==> src/rtl/arb_4_32_pkg.sv <==
// Shared sizing, state encoding and index helper for the 4-source round-robin arbiter.
package arb_4_32_pkg;

    localparam int NUM_REQ = 4;
    localparam int SEL_W   = 2;

    typedef enum logic {ST_IDLE, ST_GRANT} arb_state_t;

    // Grants are always one-hot, so OR-ing the indices of set bits is exact.
    function automatic logic [SEL_W-1:0] onehot_to_idx(input logic [NUM_REQ-1:0] oh);
        logic [SEL_W-1:0] idx;
        idx = '0;
        for (int i = 0; i < NUM_REQ; i++) begin
            if (oh[i]) idx = idx | SEL_W'(i);
        end
        return idx;
    endfunction

endpackage

==> src/rtl/arb_rr_pick_4.sv <==
// Combinational rotating priority pick: first set candidate at ptr, ptr+1, ... wrapping.
module arb_rr_pick_4
    import arb_4_32_pkg::*;
(
    input  logic [NUM_REQ-1:0] i_cand,
    input  logic [SEL_W-1:0]   i_ptr,
    output logic               o_hit,
    output logic [SEL_W-1:0]   o_idx,
    output logic [NUM_REQ-1:0] o_onehot
);

    logic [NUM_REQ-1:0] w_rot;
    logic [SEL_W-1:0]   w_off;

    // w_rot[k] is the candidate k places after the pointer; the 2-bit add wraps 3->0.
    for (genvar k = 0; k < NUM_REQ; k++) begin : g_rot
        localparam logic [SEL_W-1:0] K = SEL_W'(k);
        assign w_rot[k] = i_cand[i_ptr + K];
    end

    always_comb begin
        w_off = '0;
        for (int k = NUM_REQ - 1; k >= 0; k--) begin
            if (w_rot[k]) w_off = SEL_W'(k);
        end
    end

    assign o_hit    = |w_rot;
    assign o_idx    = i_ptr + w_off;
    assign o_onehot = o_hit ? (NUM_REQ'(1) << o_idx) : '0;

endmodule

==> src/rtl/arb_4_32_rr.sv <==
// Round-robin arbiter driving select/enable of the 4:1 x 32-bit bus mux, with grant watchdog.
// Define ARB_4_32_RR_LOCK_EN to add the i_lock port (winner may keep its grant across transfers).
module arb_4_32_rr
    import arb_4_32_pkg::*;
#(
    parameter int TIMEOUT = 16
) (
    input  logic               i_clk,
    input  logic               i_rst_n,
    input  logic [NUM_REQ-1:0] i_req,
    output logic [NUM_REQ-1:0] o_gnt,
    output logic [SEL_W-1:0]   o_select,
    output logic               o_enable,
    output logic               o_out_valid,
    input  logic               i_out_ready,
    output logic               o_timeout_err
`ifdef ARB_4_32_RR_LOCK_EN
    ,
    input  logic [NUM_REQ-1:0] i_lock
`endif
);

    localparam bit WD_ON = (TIMEOUT > 0);
    localparam int CNT_W = (TIMEOUT > 1) ? $clog2(TIMEOUT + 1) : 1;
    localparam logic [CNT_W-1:0] WD_LAST = WD_ON ? CNT_W'(TIMEOUT - 1) : '0;

    arb_state_t         r_state;
    logic [NUM_REQ-1:0] r_gnt;
    logic [SEL_W-1:0]   r_sel;
    logic [SEL_W-1:0]   r_ptr;
    logic [CNT_W-1:0]   r_wdog;
    logic               r_tmo;

    logic               w_grant;
    logic               w_xfer;
    logic               w_tmo;
    logic               w_hold;
    logic [SEL_W-1:0]   w_win;
    logic [SEL_W-1:0]   w_win_nx;
    logic [NUM_REQ-1:0] w_cand;
    logic [SEL_W-1:0]   w_pptr;
    logic               w_hit;
    logic [SEL_W-1:0]   w_idx;
    logic [NUM_REQ-1:0] w_onehot;

    assign w_grant  = (r_state == ST_GRANT);
    assign w_xfer   = w_grant & i_out_ready;
    assign w_win    = onehot_to_idx(r_gnt);
    assign w_win_nx = w_win + SEL_W'(1);
    assign w_tmo    = WD_ON && w_grant && !w_xfer && (r_wdog == WD_LAST);

`ifdef ARB_4_32_RR_LOCK_EN
    assign w_hold = w_xfer & i_lock[w_win] & i_req[w_win];
`else
    assign w_hold = 1'b0;
`endif

    // After a transfer the re-pick excludes the current winner and starts just past it,
    // so a back-to-back handover needs no idle cycle.
    assign w_cand = w_grant ? (i_req & ~r_gnt) : i_req;
    assign w_pptr = w_grant ? w_win_nx : r_ptr;

    arb_rr_pick_4 u_pick (
        .i_cand   (w_cand),
        .i_ptr    (w_pptr),
        .o_hit    (w_hit),
        .o_idx    (w_idx),
        .o_onehot (w_onehot)
    );

    always_ff @(posedge i_clk or negedge i_rst_n) begin
        if (!i_rst_n) begin
            r_state <= ST_IDLE;
            r_gnt   <= '0;
            r_sel   <= '0;
            r_ptr   <= '0;
            r_wdog  <= '0;
            r_tmo   <= 1'b0;
        end else begin
            r_tmo <= 1'b0;
            if (!w_grant) begin
                if (w_hit) begin
                    r_state <= ST_GRANT;
                    r_gnt   <= w_onehot;
                    r_sel   <= w_idx;
                    r_wdog  <= '0;
                end
            end else if (w_xfer) begin
                if (w_hold) begin
                    r_wdog <= '0;
                end else begin
                    r_ptr  <= w_win_nx;
                    r_wdog <= '0;
                    if (w_hit) begin
                        r_gnt <= w_onehot;
                        r_sel <= w_idx;
                    end else begin
                        r_state <= ST_IDLE;
                        r_gnt   <= '0;
                    end
                end
            end else if (w_tmo) begin
                r_state <= ST_IDLE;
                r_gnt   <= '0;
                r_ptr   <= w_win_nx;
                r_wdog  <= '0;
                r_tmo   <= 1'b1;
            end else if (WD_ON) begin
                r_wdog <= r_wdog + CNT_W'(1);
            end
        end
    end

    // select keeps its last value in IDLE; consumers qualify it with enable.
    assign o_gnt         = r_gnt;
    assign o_select      = r_sel;
    assign o_enable      = w_grant;
    assign o_out_valid   = w_grant;
    assign o_timeout_err = r_tmo;

endmodule
==> config.mk <==
export PLATFORM = asap7
export DESIGN_NAME = arb_4_32_rr
export DESIGN_NICKNAME = d
export VERILOG_FILES = /design/src/rtl/arb_4_32_pkg.sv /design/src/rtl/arb_rr_pick_4.sv /design/src/rtl/arb_4_32_rr.sv
export SDC_FILE = /design/constraint.sdc
export NUM_CORES = 1
export LEC_CHECK = 0
export BUFFER_PORTS_ARGS = -buffer_cell BUFx2_ASAP7_75t_R
export CELL_PAD_IN_SITES_DETAIL_PLACEMENT = 0
export CELL_PAD_IN_SITES_GLOBAL_PLACEMENT = 1
export CORE_AREA = 3 3 9.6 9.8
export CORNER = BC
export CTS_CLUSTER_DIAMETER = 30
export CTS_CLUSTER_SIZE = 25
export DETAILED_ROUTE_END_ITERATION = 6
export DIE_AREA = 0 0 12.6 12.8
export PLACE_DENSITY = 0.83
export SLEW_MARGIN = 20
export SYNTH_ARGS = -nofsm -noshare
export SYNTH_HDL_FRONTEND = slang
export SYNTH_SLANG_ARGS = --single-unit
==> constraint.sdc <==
# times in ps, capacitances in fF
create_clock -name i_clk -period 340 [get_ports i_clk]
set_input_delay 51 -clock i_clk [delete_from_list [all_inputs] [get_ports i_clk]]
set_output_delay 51 -clock i_clk [all_outputs]
set_load 2 [all_outputs]
======== Word level (Yosys, flattened, before mapping) ========
Index checks and enable logic that the tools add are counted.
cells by class
  muxes and demuxes ....................... 38
  shifts and indexed selects .............. 1
  add/sub/neg operators ................... 6
  eq/ne operators ......................... 3
  magnitude comparators ................... 4
  bitwise gates (word level) .............. 3
  reduce and logical (&&, ||, !) cells .... 8
operators with widths
  kind                 count
  $mux 2               12
  $mux 4               6
  $mux 5               4
  $lt 2x3->1 const B   4
  $mux 1               12
  $bmux 1 s2           4
  $add 5x1->5 const B  1
  $eq 5x4->1 const B   1
  $add 2x1->2 const B  2
  $add 2x2->2 const B  2
  $and 4x4->4          1
  $not 4->4            1
  $reduce_and 2->1     2
  $reduce_bool 2->1    2
  $reduce_or 4->1      1
  $shl 1x2->4 const A  1
  $ne 3x1->1 const B   1
  $add 2x2->2          1
  $logic_and 1x1->1    2
  $ne 2x1->1 const B   1
  $and 1x1->1          1
  $logic_not 1->1      1
storage, ports and cells
  output and inout bits ................... 9
  flip-flop bits (word level) ............. 15
  input port bits ......................... 7

======== Depth between registers and ports, before layout ========
Gate-level depths: netlist (run 1).
  depth in word-level cells ............... 17
  gate-level depth with buffers ........... 11
  mapped depth without buffers ............ 8

======== Hierarchy ========
A second synthesis (run 1) with hierarchy kept.
second synthesis, totals
  cell total of the unflattened synthesis .. 127
  area, all modules ....................... 16.446 um^2
modules (own cells, without submodules)
  module         area an instance (um^2)  times used  cells an instance
  arb_4_32_rr    12.510                   1           92
  arb_rr_pick_4  3.937                    1           35

======== Worst setup path before layout (run 1) ========
OpenSTA, ideal clock, no wires.
  kind .................................... flip-flop to flip-flop
  start ................................... register r_gnt[1] (netlist: o_gnt[1])
  end ..................................... register r_gnt[3] (netlist: o_gnt[3])
  arrival ................................. 269.5 ps
  path buffers ............................ 1
  clock period less this slack ............ 284.2 ps
  stages on the path, launching flop included .. 10
  slack ................................... 55.8 ps
  library setup time ...................... 14.7 ps
  cells stage by stage .................... DFFASRHQNx1 XNOR2x1 OR3x2 NAND2x2 BUFx12f AOI221x1 OA211x2 OR5x1 AOI21x1 AO31x2
between the ends
  word-level cells in the longest chain between the ends .. 17
ends and longest elaborated chain
  element                       RTL line             source
  start: declaration            arb_4_32_rr.sv:28    logic [NUM_REQ-1:0] r_gnt;
  start signal: assignment      arb_4_32_rr.sv:84    r_gnt <= w_onehot;
  start signal: assignment      arb_4_32_rr.sv:95    r_gnt <= w_onehot;
  $mux 1                        arb_4_32_pkg.sv:14   if (oh[i]) idx = idx | SEL_W'(i);
  $mux 2 (2 in series)          arb_4_32_pkg.sv:14
  $add 2x1->2                   arb_4_32_rr.sv:49    assign w_win_nx = w_win + SEL_W'(1);
  $mux 2                        arb_4_32_rr.sv:61    assign w_pptr = w_grant ? w_win_nx : r_ptr;
  $add 2x2->2                   arb_rr_pick_4.sv:18  assign w_rot[k] = i_cand[i_ptr + K];
  $bmux 1 s2                    arb_rr_pick_4.sv:18
  $mux 1 (not written as such)  arb_rr_pick_4.sv:18
  $mux 2 (4 in series)          arb_rr_pick_4.sv:24  if (w_rot[k]) w_off = SEL_W'(k);
  $add 2x2->2                   arb_rr_pick_4.sv:29  assign o_idx = i_ptr + w_off;
  $shl 1x2->4                   arb_rr_pick_4.sv:30  assign o_onehot = o_hit ? (NUM_REQ'(1) << o_idx) : '0;
  $mux 4                        arb_4_32_rr.sv:94    if (w_hit) begin
  $mux 4                        arb_4_32_rr.sv:88    end else if (w_xfer) begin
  $mux 4                        arb_4_32_rr.sv:81    if (!w_grant) begin
Several ways; a longest one is shown, not always the timed one. The select of a mux whose other input is x is not followed.
A chain may end at the register's enable or synchronous reset.

======== Worst setup path in the final report (run 1) ========
Same ends and word-level chain as after synthesis.

==> results.toml, run 1 <==
[drt]
wl_m2_um = 147
first_pass_iters = 3
wl_per_cell_um = 1.76
routed-wl-m4_um = 46
wl_m3_um = 194
drt_iter0_markers = 46
vias = 1483
via_per_inst = 6.53
route.detailed.drc = 0
drtAntennaViolNets = 0
routed_wirelength_um = 399

[power_and_ir_drop]
peakVddDrop_mv = 5.47
sequentialPowerShare = 0.177
netSwitchingFraction = 0.473
combPwrFrac = 0.749
clockPowerShare = 0.074
p_sw_uw = 347
internal-power_uw = 386
p_per_area_mw_per_mm2 = 32200
p_leak_uw = 0.0112

[sta]
finalHoldViolCount = 0
tns_ps = 0
setup_viol = 0
max_freq_mhz = 3260
slew_violations = 0
rsz0062_at_grt = "no"
layout_min_cycle_time_ps = 307
max_slew_margin = 0.764
worst_slew_pin_slew_ps = 75.5
period_share = 0.902
clock_skew_ps = 2.71

[clock_network]
numCtsBuffers = 3
cts.sink_count = 15
htree_levels = 1
holdBufCountCts = 0
ctsResizeCount = 0
cts_buffer_depth = 2
cts_root_buf = "BUFx2"
cts_tree = "built"
clk_pin_slew_ps = 22
worstSkewPairLatency_ps = 32
postCtsSetupRepairBufs = 0

[final_layout]
final_cells = 227
synthToLayoutAreaGrowth_pct = 14.9
drive_above_1_share = 0.380
final_nets = 187
num_antenna_cells = 0

[floorplan]
die_y_um = 12.8
rows = 24
die_area_um2 = 161
core_um2 = 42.3
initial_core_util = 0.468
die_w_um = 12.6
io_pins = 16

[flow_run]
cap_violations = 0

[synth]
async_reset_ff_frac = 1.00
yosys.area.top_type = "DFFASRHQNx1"
synthAdderAreaFrac = 0
syn-instance-count = 150
ys_warn_count = 1
yosys-top-cells-area = "DFFASRHQNx1 29%, OA21x2 6.7%, AND3x1 5.3%, AO21x1 4.9%, INVx1 4.0%"
synth_compound_area_frac = 0.351
ys_seq_area_frac = 0.287
yosys_register_bits = 15
synth-main-ff-cell = "DFFASRHQNx1"
yosys.area_share.simple = 0.231
yosys-top-cells-count = "18 x INVx1, 15 x DFFASRHQNx1, 13 x OA21x2"
ys_types = 43
synth_comb_area_leader = "compound AO/OA/AOI/OAI gates"
synthesis.area_um2 = 19.8
synth_area_per_cell_um2 = 0.132
netlist.area_leader.share = 0.287
synth.most_common_cell = "INVx1"
synthXorXnorAreaFrac = 0.0412

[global_route]
grt_pass1_vias = 1315
grt_overflow = 0
grt_max_degree = 16
grt_pass1_wl_um = 616
gr-usage-all-layers = 0.0288

[worst_setup_path]
critPathLaunchType = "flip-flop"
path_cells = "XNOR2x1, OR3x2, NAND2x2, AOI221x1, OA211x2, OR5x1, AOI21x1, AO31x2"
reg2reg_from = "o_gnt[1]$_DFFE_PN0P_"
worstSetupPathType = "reg -> reg"
reg2reg_depth = 8
cp-end-kind = "flip-flop"
crit_fanout = 14
slowest_stage = "DFFASRHQNx1"
critPathRequiredTime_ps = 361
r2r_setup_slack_ps = 33
cp.arrival_ps = 328
r2r-end = "o_gnt[3]$_DFFE_PN0P_"
cpPeakStageDelay_ps = 63

[hold_path]
hp-class = "in -> async"

[placement]
io_buffers = 15
place.gp.congestion = 0.497
dp_cells = 223
dpl.hpwl_um = 336

[status]
status = "completed"
[worst max-delay path, delay by kind of cell (launching register included)]
kind / cells / cell delay [ps]
AO/OA/AOI/OAI: 4 / 99
XOR/XNOR: 1 / 25
flip-flops: 1 / 63
AND/OR/NAND/NOR: 3 / 105
[how the worst max path moves through the flow]
stage	from	endpoint	cells past startpoint
after floorplan	o_gnt[1]$_DFFE_PN0P_	o_gnt[3]$_DFFE_PN0P_	9
after global placement	o_gnt[1]$_DFFE_PN0P_	o_gnt[3]$_DFFE_PN0P_	8
after detailed placement	o_gnt[1]$_DFFE_PN0P_	o_gnt[3]$_DFFE_PN0P_	8
after CTS	o_gnt[1]$_DFFE_PN0P_	o_gnt[3]$_DFFE_PN0P_	8
after global routing	o_gnt[1]$_DFFE_PN0P_	o_gnt[3]$_DFFE_PN0P_	8
final	o_gnt[1]$_DFFE_PN0P_	o_gnt[3]$_DFFE_PN0P_	8
[layer usage]
metal | part of all wire | global-route usage | vias up
M1 | - | - | 578
M2 | 0.37 | 0.0585 | 820
M3 | 0.49 | 0.0571 | 78
M4 | 0.12 | 0.0135 | 7
M5 | 0.028 | 0.0105 | 0
M6 | 0 | 0 | 0
M7 | 0 | 0 | -
[kinds of logic (layout without fill, tap and decap cells)]
logic type / after synthesis / after routing
AO/OA/AOI/OAI: 54 / 54
XOR/XNOR: 5 / 5
buffers and inverters: 26 / 41
flip-flops: 15 / 15
other: 1 / 15
AND/OR/NAND/NOR: 49 / 49
[power groups by stage]
stage / clock network, µW / logic (µW) / registers [µW]
6_report: 54.4 / 549 / 130
5_1_grt: 56.6 / 572 / 132
4_1_cts: 54.9 / 550 / 130
3_5_place_dp: 0 / 549 / 132
3_3_place_gp: 0 / 544 / 131
2_1_floorplan: 0 / 526 / 117
[cell usage in the layout, fill, tap and decap left out, drive strengths merged, types with 3 or more instances in the layout]
cell / netlist / layout
DFFASRHQN: 15 / 15
INV: 20 / 20
AO31: 3 / 3
NOR2: 8 / 8
OAI21: 3 / 3
AOI221: 3 / 3
OA211: 4 / 4
BUF: 6 / 21
NAND2: 7 / 7
AOI21: 4 / 4
TIEHI: 1 / 15
OA21: 13 / 13
AND3: 12 / 12
OR2: 5 / 5
XOR2: 3 / 3
AO21: 12 / 12
AND2: 8 / 8
AO221: 4 / 4
[final cells by class]
class	instances	area, µm²
Clock buffer	4	0.452
Tap cell	48	1.40
Tie cell	15	0.656
Multi-Input combinational cell	108	12.3
Fill cell	235	19.6
Timing Repair Buffer	17	1.27
Inverter	20	0.948
Sequential cell	15	5.69
[registers in the layout, indices dropped and copies added (netlist names)]
name,count
r_wdog,5
o_gnt,4
o_select,2
r_ptr,2
o_enable,1
o_timeout_err,1
[metrics by stage]
stage               utilization  total power (µW)  worst slack [ps]  cell area, µm²  hold slack [ps]
finish                    0.537               734              33.3            22.7             20.2
global route              0.537               761              25.3            22.7             19.2
CTS                       0.537               735              35.9            22.7             21.1
detailed placement        0.527               681              37.5            22.3             47.7
global placement          0.527               675              41.4            22.3             46.2
floorplan                     -               644              55.8            20.4             34.1
Note: power is estimated with default switching activity, not from simulation.
==> run 2: changes to the inputs <==
--- a/config.mk
+++ b/config.mk
@@ -14,7 +14,7 @@
 export CTS_CLUSTER_SIZE = 25
 export DETAILED_ROUTE_END_ITERATION = 6
 export DIE_AREA = 0 0 12.6 12.8
-export PLACE_DENSITY = 0.83
+export PLACE_DENSITY_LB_ADDON = 0.1
 export SLEW_MARGIN = 20
 export SYNTH_ARGS = -nofsm -noshare
 export SYNTH_HDL_FRONTEND = slang
==> run 2 against run 1 <==
Register-to-register slack improved by 3 ps; clock skew increased by 0.24 ps; first-iteration DRC count increased by 8.7%; routed wire length increased by 1.0%; largest cell class unchanged; highest routed layer unchanged.
==> results.toml, run 2 (synthesis gave the netlist of run 1 again) <==
[status]
status = "completed"

[final_layout]
top_register = "r_wdog"
layout_common_cells = "18 x INVx1, 18 x BUFx2, 15 x DFFASRHQNx1, 15 x TIEHIx1, 13 x OA21x2"
num_antenna_cells = 0
final_nets = 187
final_cells = 227
nFillCells = 227
largest_register_ffs = 5
synthToLayoutAreaGrowth_pct = 14.9
drive_above_1_share = 0.380

[floorplan]
rows = 24
io_pins = 16
die_y_um = 12.8
initial_core_util = 0.468
die_w_um = 12.6
core_um2 = 42.3
die_area_um2 = 161

[global_route]
m2_usage = 0.0635
grt_util_m3 = 0.0571
grt_pass1_wl_um = 636
grt_overflow = 0
gr-usage-all-layers = 0.0303
grt_max_degree = 16
grt_util_m4 = 0.0140
grt_pass1_vias = 1333
top_usage_layer = "M2"

[clock_network]
numCtsBuffers = 3
holdBufCountCts = 0
htree_levels = 1
cts_tree = "built"
cts_buffer_depth = 2
postCtsSetupRepairBufs = 0
ctsResizeCount = 0
clk_pin_slew_ps = 21
worstSkewPairLatency_ps = 33
cts.sink_count = 15
cts_root_buf = "BUFx2"

[drt]
first_pass_iters = 3
routed_wirelength_um = 403
drtAntennaViolNets = 0
route.detailed.drc = 0
via_per_inst = 6.42
vias = 1458
wl_per_cell_um = 1.78
drt_iter0_markers = 50

[sta]
clock_skew_ps = 2.95
holdWs_ps = 20.9
layout_min_cycle_time_ps = 304
period_share = 0.893
finalHoldViolCount = 0
worst_slew_pin_slew_ps = 71.0
tns_ps = 0
rsz0062_at_grt = "no"
setup_viol = 0
slew_violations = 0
max_freq_mhz = 3290
max_slew_margin = 0.778

[placement]
dp_cells = 223
io_buffers = 15
dpl.hpwl_um = 337
place.gp.congestion = 0.484

[worst_setup_path]
critPathLaunchType = "flip-flop"
path_cells = "XNOR2x1, OR3x2, NAND2x2, AOI221x1, OA211x2, OR5x1, AOI21x1, AO21x2"
crit_buf_inv = 0
cp.arrival_ps = 324
cp-end-kind = "flip-flop"
crit_fanout = 14
critPathRequiredTime_ps = 361
cpPeakStageDelay_ps = 63
path_delay_family = "simple AND/OR/NAND/NOR gates"
worstSetupPathType = "reg -> reg"
slowest_stage = "DFFASRHQNx1"

[hold_path]
hp-class = "in -> async"

[power_and_ir_drop]
combPwrFrac = 0.753
clockPowerShare = 0.073
p_sw_uw = 348
p_leak_uw = 0.0112
netSwitchingFraction = 0.474
p_per_area_mw_per_mm2 = 32300
peakVddDrop_mv = 4.58
sequentialPowerShare = 0.174
internal-power_uw = 386

[flow_run]
cap_violations = 0
==> run 2: cell counts in the layout (fill, tap and decap cells not counted) <==
Identical to the previous run, type by type.
==> run 2: final cells by class <==
type,instances,area [µm²],share of cell area
Inverter,20,0.948,0.0417
Tap cell,48,1.40,0.0615
Timing Repair Buffer,17,1.27,0.0558
Multi-Input combinational cell,108,12.3,0.542
Clock buffer,4,0.452,0.0199
Sequential cell,15,5.69,0.250
Tie cell,15,0.656,0.0288
==> run 2: power groups by stage <==
stage	clock [µW]	sequential (µW)	combinational (µW)
3_5_place_dp	0	130	554
6_report	53.6	128	552
5_1_grt	56.4	130	579
2_1_floorplan	0	117	526
3_3_place_gp	0	129	548
4_1_cts	54.4	128	555
==> run 2: worst paths after layout <==
check / startpoint / to / slack (ps) / cells after the start
setup / recovery: o_gnt[1]$_DFFE_PN0P_ / o_gnt[1]$_DFFE_PN0P_ / 36 / 8
hold / removal: i_rst_n / r_wdog[1]$_DFFE_PN0P_ / 21 / 1
setup reg to reg: o_gnt[1]$_DFFE_PN0P_ / o_gnt[1]$_DFFE_PN0P_ / 36 / 8
hold reg to reg: r_wdog[4]$_DFFE_PN0P_ / r_wdog[4]$_DFFE_PN0P_ / 47 / 2
max in group asynchronous: i_rst_n / o_gnt[1]$_DFFE_PN0P_ / 308 / 1
min in group i_clk: i_out_ready / r_ptr[1]$_DFFE_PN0P_ / 43 / 3
==> run 2: through the flow <==
step                instance area, µm²   util  setup WS [ps]  total power (µW)
detailed placement                22.3  0.527           39.1               683
global placement                  22.3  0.527           44.4               677
global route                      22.7  0.537           27.4               766
CTS                               22.7  0.537           37.1               737
floorplan                         20.4      -           55.8               644
finish                            22.7  0.537           36.3               734
==> run 2: layer usage <==
layer	wire, µm	vias up
M1	-	577
M2	157	818
M3	186	59
M4	47	4
M5	12	0
M6	0	0
M7	0	-
==> run 2: worst reg2reg max path: stages, from the launching register on <==
cell and delay, ps:
DFFASRHQNx1 63, XNOR2x1 26, OR3x2 34, NAND2x2 29, AOI221x1 29, OA211x2 36
OR5x1 42, AOI21x1 17, AO21x2 17
==> run 3: changes to the inputs <==
--- a/config.mk
+++ b/config.mk
@@ -14,6 +14,7 @@
 export CTS_CLUSTER_SIZE = 25
 export DETAILED_ROUTE_END_ITERATION = 6
 export DIE_AREA = 0 0 12.6 12.8
+export MAX_ROUTING_LAYER = M5
 export PLACE_DENSITY_LB_ADDON = 0.1
 export SLEW_MARGIN = 20
 export SYNTH_ARGS = -nofsm -noshare
==> run 3 against run 2 <==
Clock power barely moved; non-clock buffer count did not move; final area unchanged; first-iteration DRC count fell by 50%; cell count unchanged; worst setup slack worse by 1.4 ps; fmax shrank 0.46%; utilization unchanged; sequential share of layout area did not move; routed wire length down 1.2%; global-route usage grew 0.92 points; register-to-register slack hardly changed; largest cell class unchanged; highest routed layer unchanged.
==> results.toml, run 3 (synthesis gave the netlist of run 1 again) <==
[drt]
first_pass_iters = 2
drt_iter0_markers = 25
vias = 1447
via_per_inst = 6.37
route.detailed.drc = 0
wl_per_cell_um = 1.75
routed_wirelength_um = 398
drtAntennaViolNets = 0

[placement]
placed_area_um2 = 22.3
dp_cells = 223
place.gp.congestion = 0.525
dpl.hpwl_um = 334
io_buffers = 15

[clock_network]
numCtsBuffers = 3
postCtsSetupRepairBufs = 0
cts_buffer_depth = 2
cts.sink_count = 15
cts_root_buf = "BUFx2"
cts_tree = "built"
htree_levels = 1
holdBufCountCts = 0
ctsResizeCount = 0
clk_pin_slew_ps = 21
worstSkewPairLatency_ps = 32

[status]
status = "completed"

[sta]
slew_violations = 0
max_slew_margin = 0.790
worst_slew_pin_slew_ps = 67.3
layout_min_cycle_time_ps = 305
clock_skew_ps = 2.80
rsz0062_at_grt = "no"
period_share = 0.897
max_freq_mhz = 3280
tns_ps = 0
finalHoldViolCount = 0
setup_viol = 0

[global_route]
grt_pass1_wl_um = 653
grt_pass1_vias = 1333
gr-usage-all-layers = 0.0395
grt_overflow = 0
grt_max_degree = 16

[floorplan]
core_um2 = 42.3
initial_core_util = 0.468
die_w_um = 12.6
die_y_um = 12.8
die_area_um2 = 161
rows = 24
io_pins = 16

[worst_setup_path]
crit_buf_inv = 0
path_cells = "XNOR2x1, OR3x2, NAND2x2, AOI221x1, OA211x2, OR5x1, AOI21x1, AO31x2"
cp.arrival_ps = 326
critPathLaunchType = "flip-flop"
crit_start = "o_gnt[1]$_DFFE_PN0P_"
slowest_stage = "DFFASRHQNx1"
reg2reg_from = "o_gnt[1]$_DFFE_PN0P_"
worstSetupPathType = "reg -> reg"
crit_fanout = 14
cp-end-kind = "flip-flop"
cpPeakStageDelay_ps = 63
path_delay_family = "simple AND/OR/NAND/NOR gates"
critPathRequiredTime_ps = 361

[flow_run]
cap_violations = 0

[final_layout]
final_cells = 227
synthToLayoutAreaGrowth_pct = 14.9
layout_common_cells = "18 x INVx1, 18 x BUFx2, 15 x DFFASRHQNx1, 15 x TIEHIx1, 13 x OA21x2"
top_register = "r_wdog"
nFillCells = 248
final_nets = 187
final_area_um2 = 22.7
num_antenna_cells = 0
largest_register_ffs = 5
drive_above_1_share = 0.380

[power_and_ir_drop]
p_leak_uw = 0.0112
peakVddDrop_mv = 5.30
p_per_area_mw_per_mm2 = 32300

[hold_path]
hp-class = "in -> async"
[run 3: cell type report]
cell class	count	area, µm²	share of cell area
Clock buffer	4	0.452	0.0199
Inverter	20	0.948	0.0417
Multi-Input combinational cell	108	12.3	0.542
Sequential cell	15	5.69	0.250
Tap cell	48	1.40	0.0615
Tie cell	15	0.656	0.0288
Timing Repair Buffer	17	1.27	0.0558
[run 3: path summary, 6_finish.rpt]
check,slack [ps],cells past startpoint,end
min in group i_clk,42,3,r_ptr[1]$_DFFE_PN0P_
max,35,8,o_gnt[3]$_DFFE_PN0P_
min reg2reg,47,2,r_wdog[4]$_DFFE_PN0P_
max reg2reg,35,8,o_gnt[3]$_DFFE_PN0P_
min,20,1,r_wdog[1]$_DFFE_PN0P_
max in group asynchronous,309,1,o_gnt[1]$_DFFE_PN0P_
[run 3: metrics by stage]
stage	setup WS, ps	power [µW]	hold slack (ps)	util
finish	34.9	734	20.4	0.537
global route	26.0	766	18.7	0.537
CTS	37.5	736	20.3	0.537
detailed placement	39.2	683	46.6	0.527
global placement	43.9	677	45.2	0.527
floorplan	55.8	644	34.1	-
[run 3: metal layers]
| metal | wire length, µm | up-vias | global-route usage |
|---|---|---|---|
| M5 | 11 | 0 | 0.0110 |
| M4 | 53 | 4 | 0.0164 |
| M7 | 0 | - | - |
| M2 | 154 | 799 | 0.0662 |
| M3 | 178 | 66 | 0.0549 |
| M1 | - | 578 | - |
| M6 | 0 | 0 | - |
[run 3: power breakdown]
group / internal, µW / total [µW] / switching [µW] / leakage, µW
Combinational: 263 / 553 / 290 / 0.00923
Sequential: 91.7 / 128 / 35.9 / 0.00163
Clock: 31.7 / 53.8 / 22.1 / 0.000359
Total: 386 / 734 / 348 / 0.0112
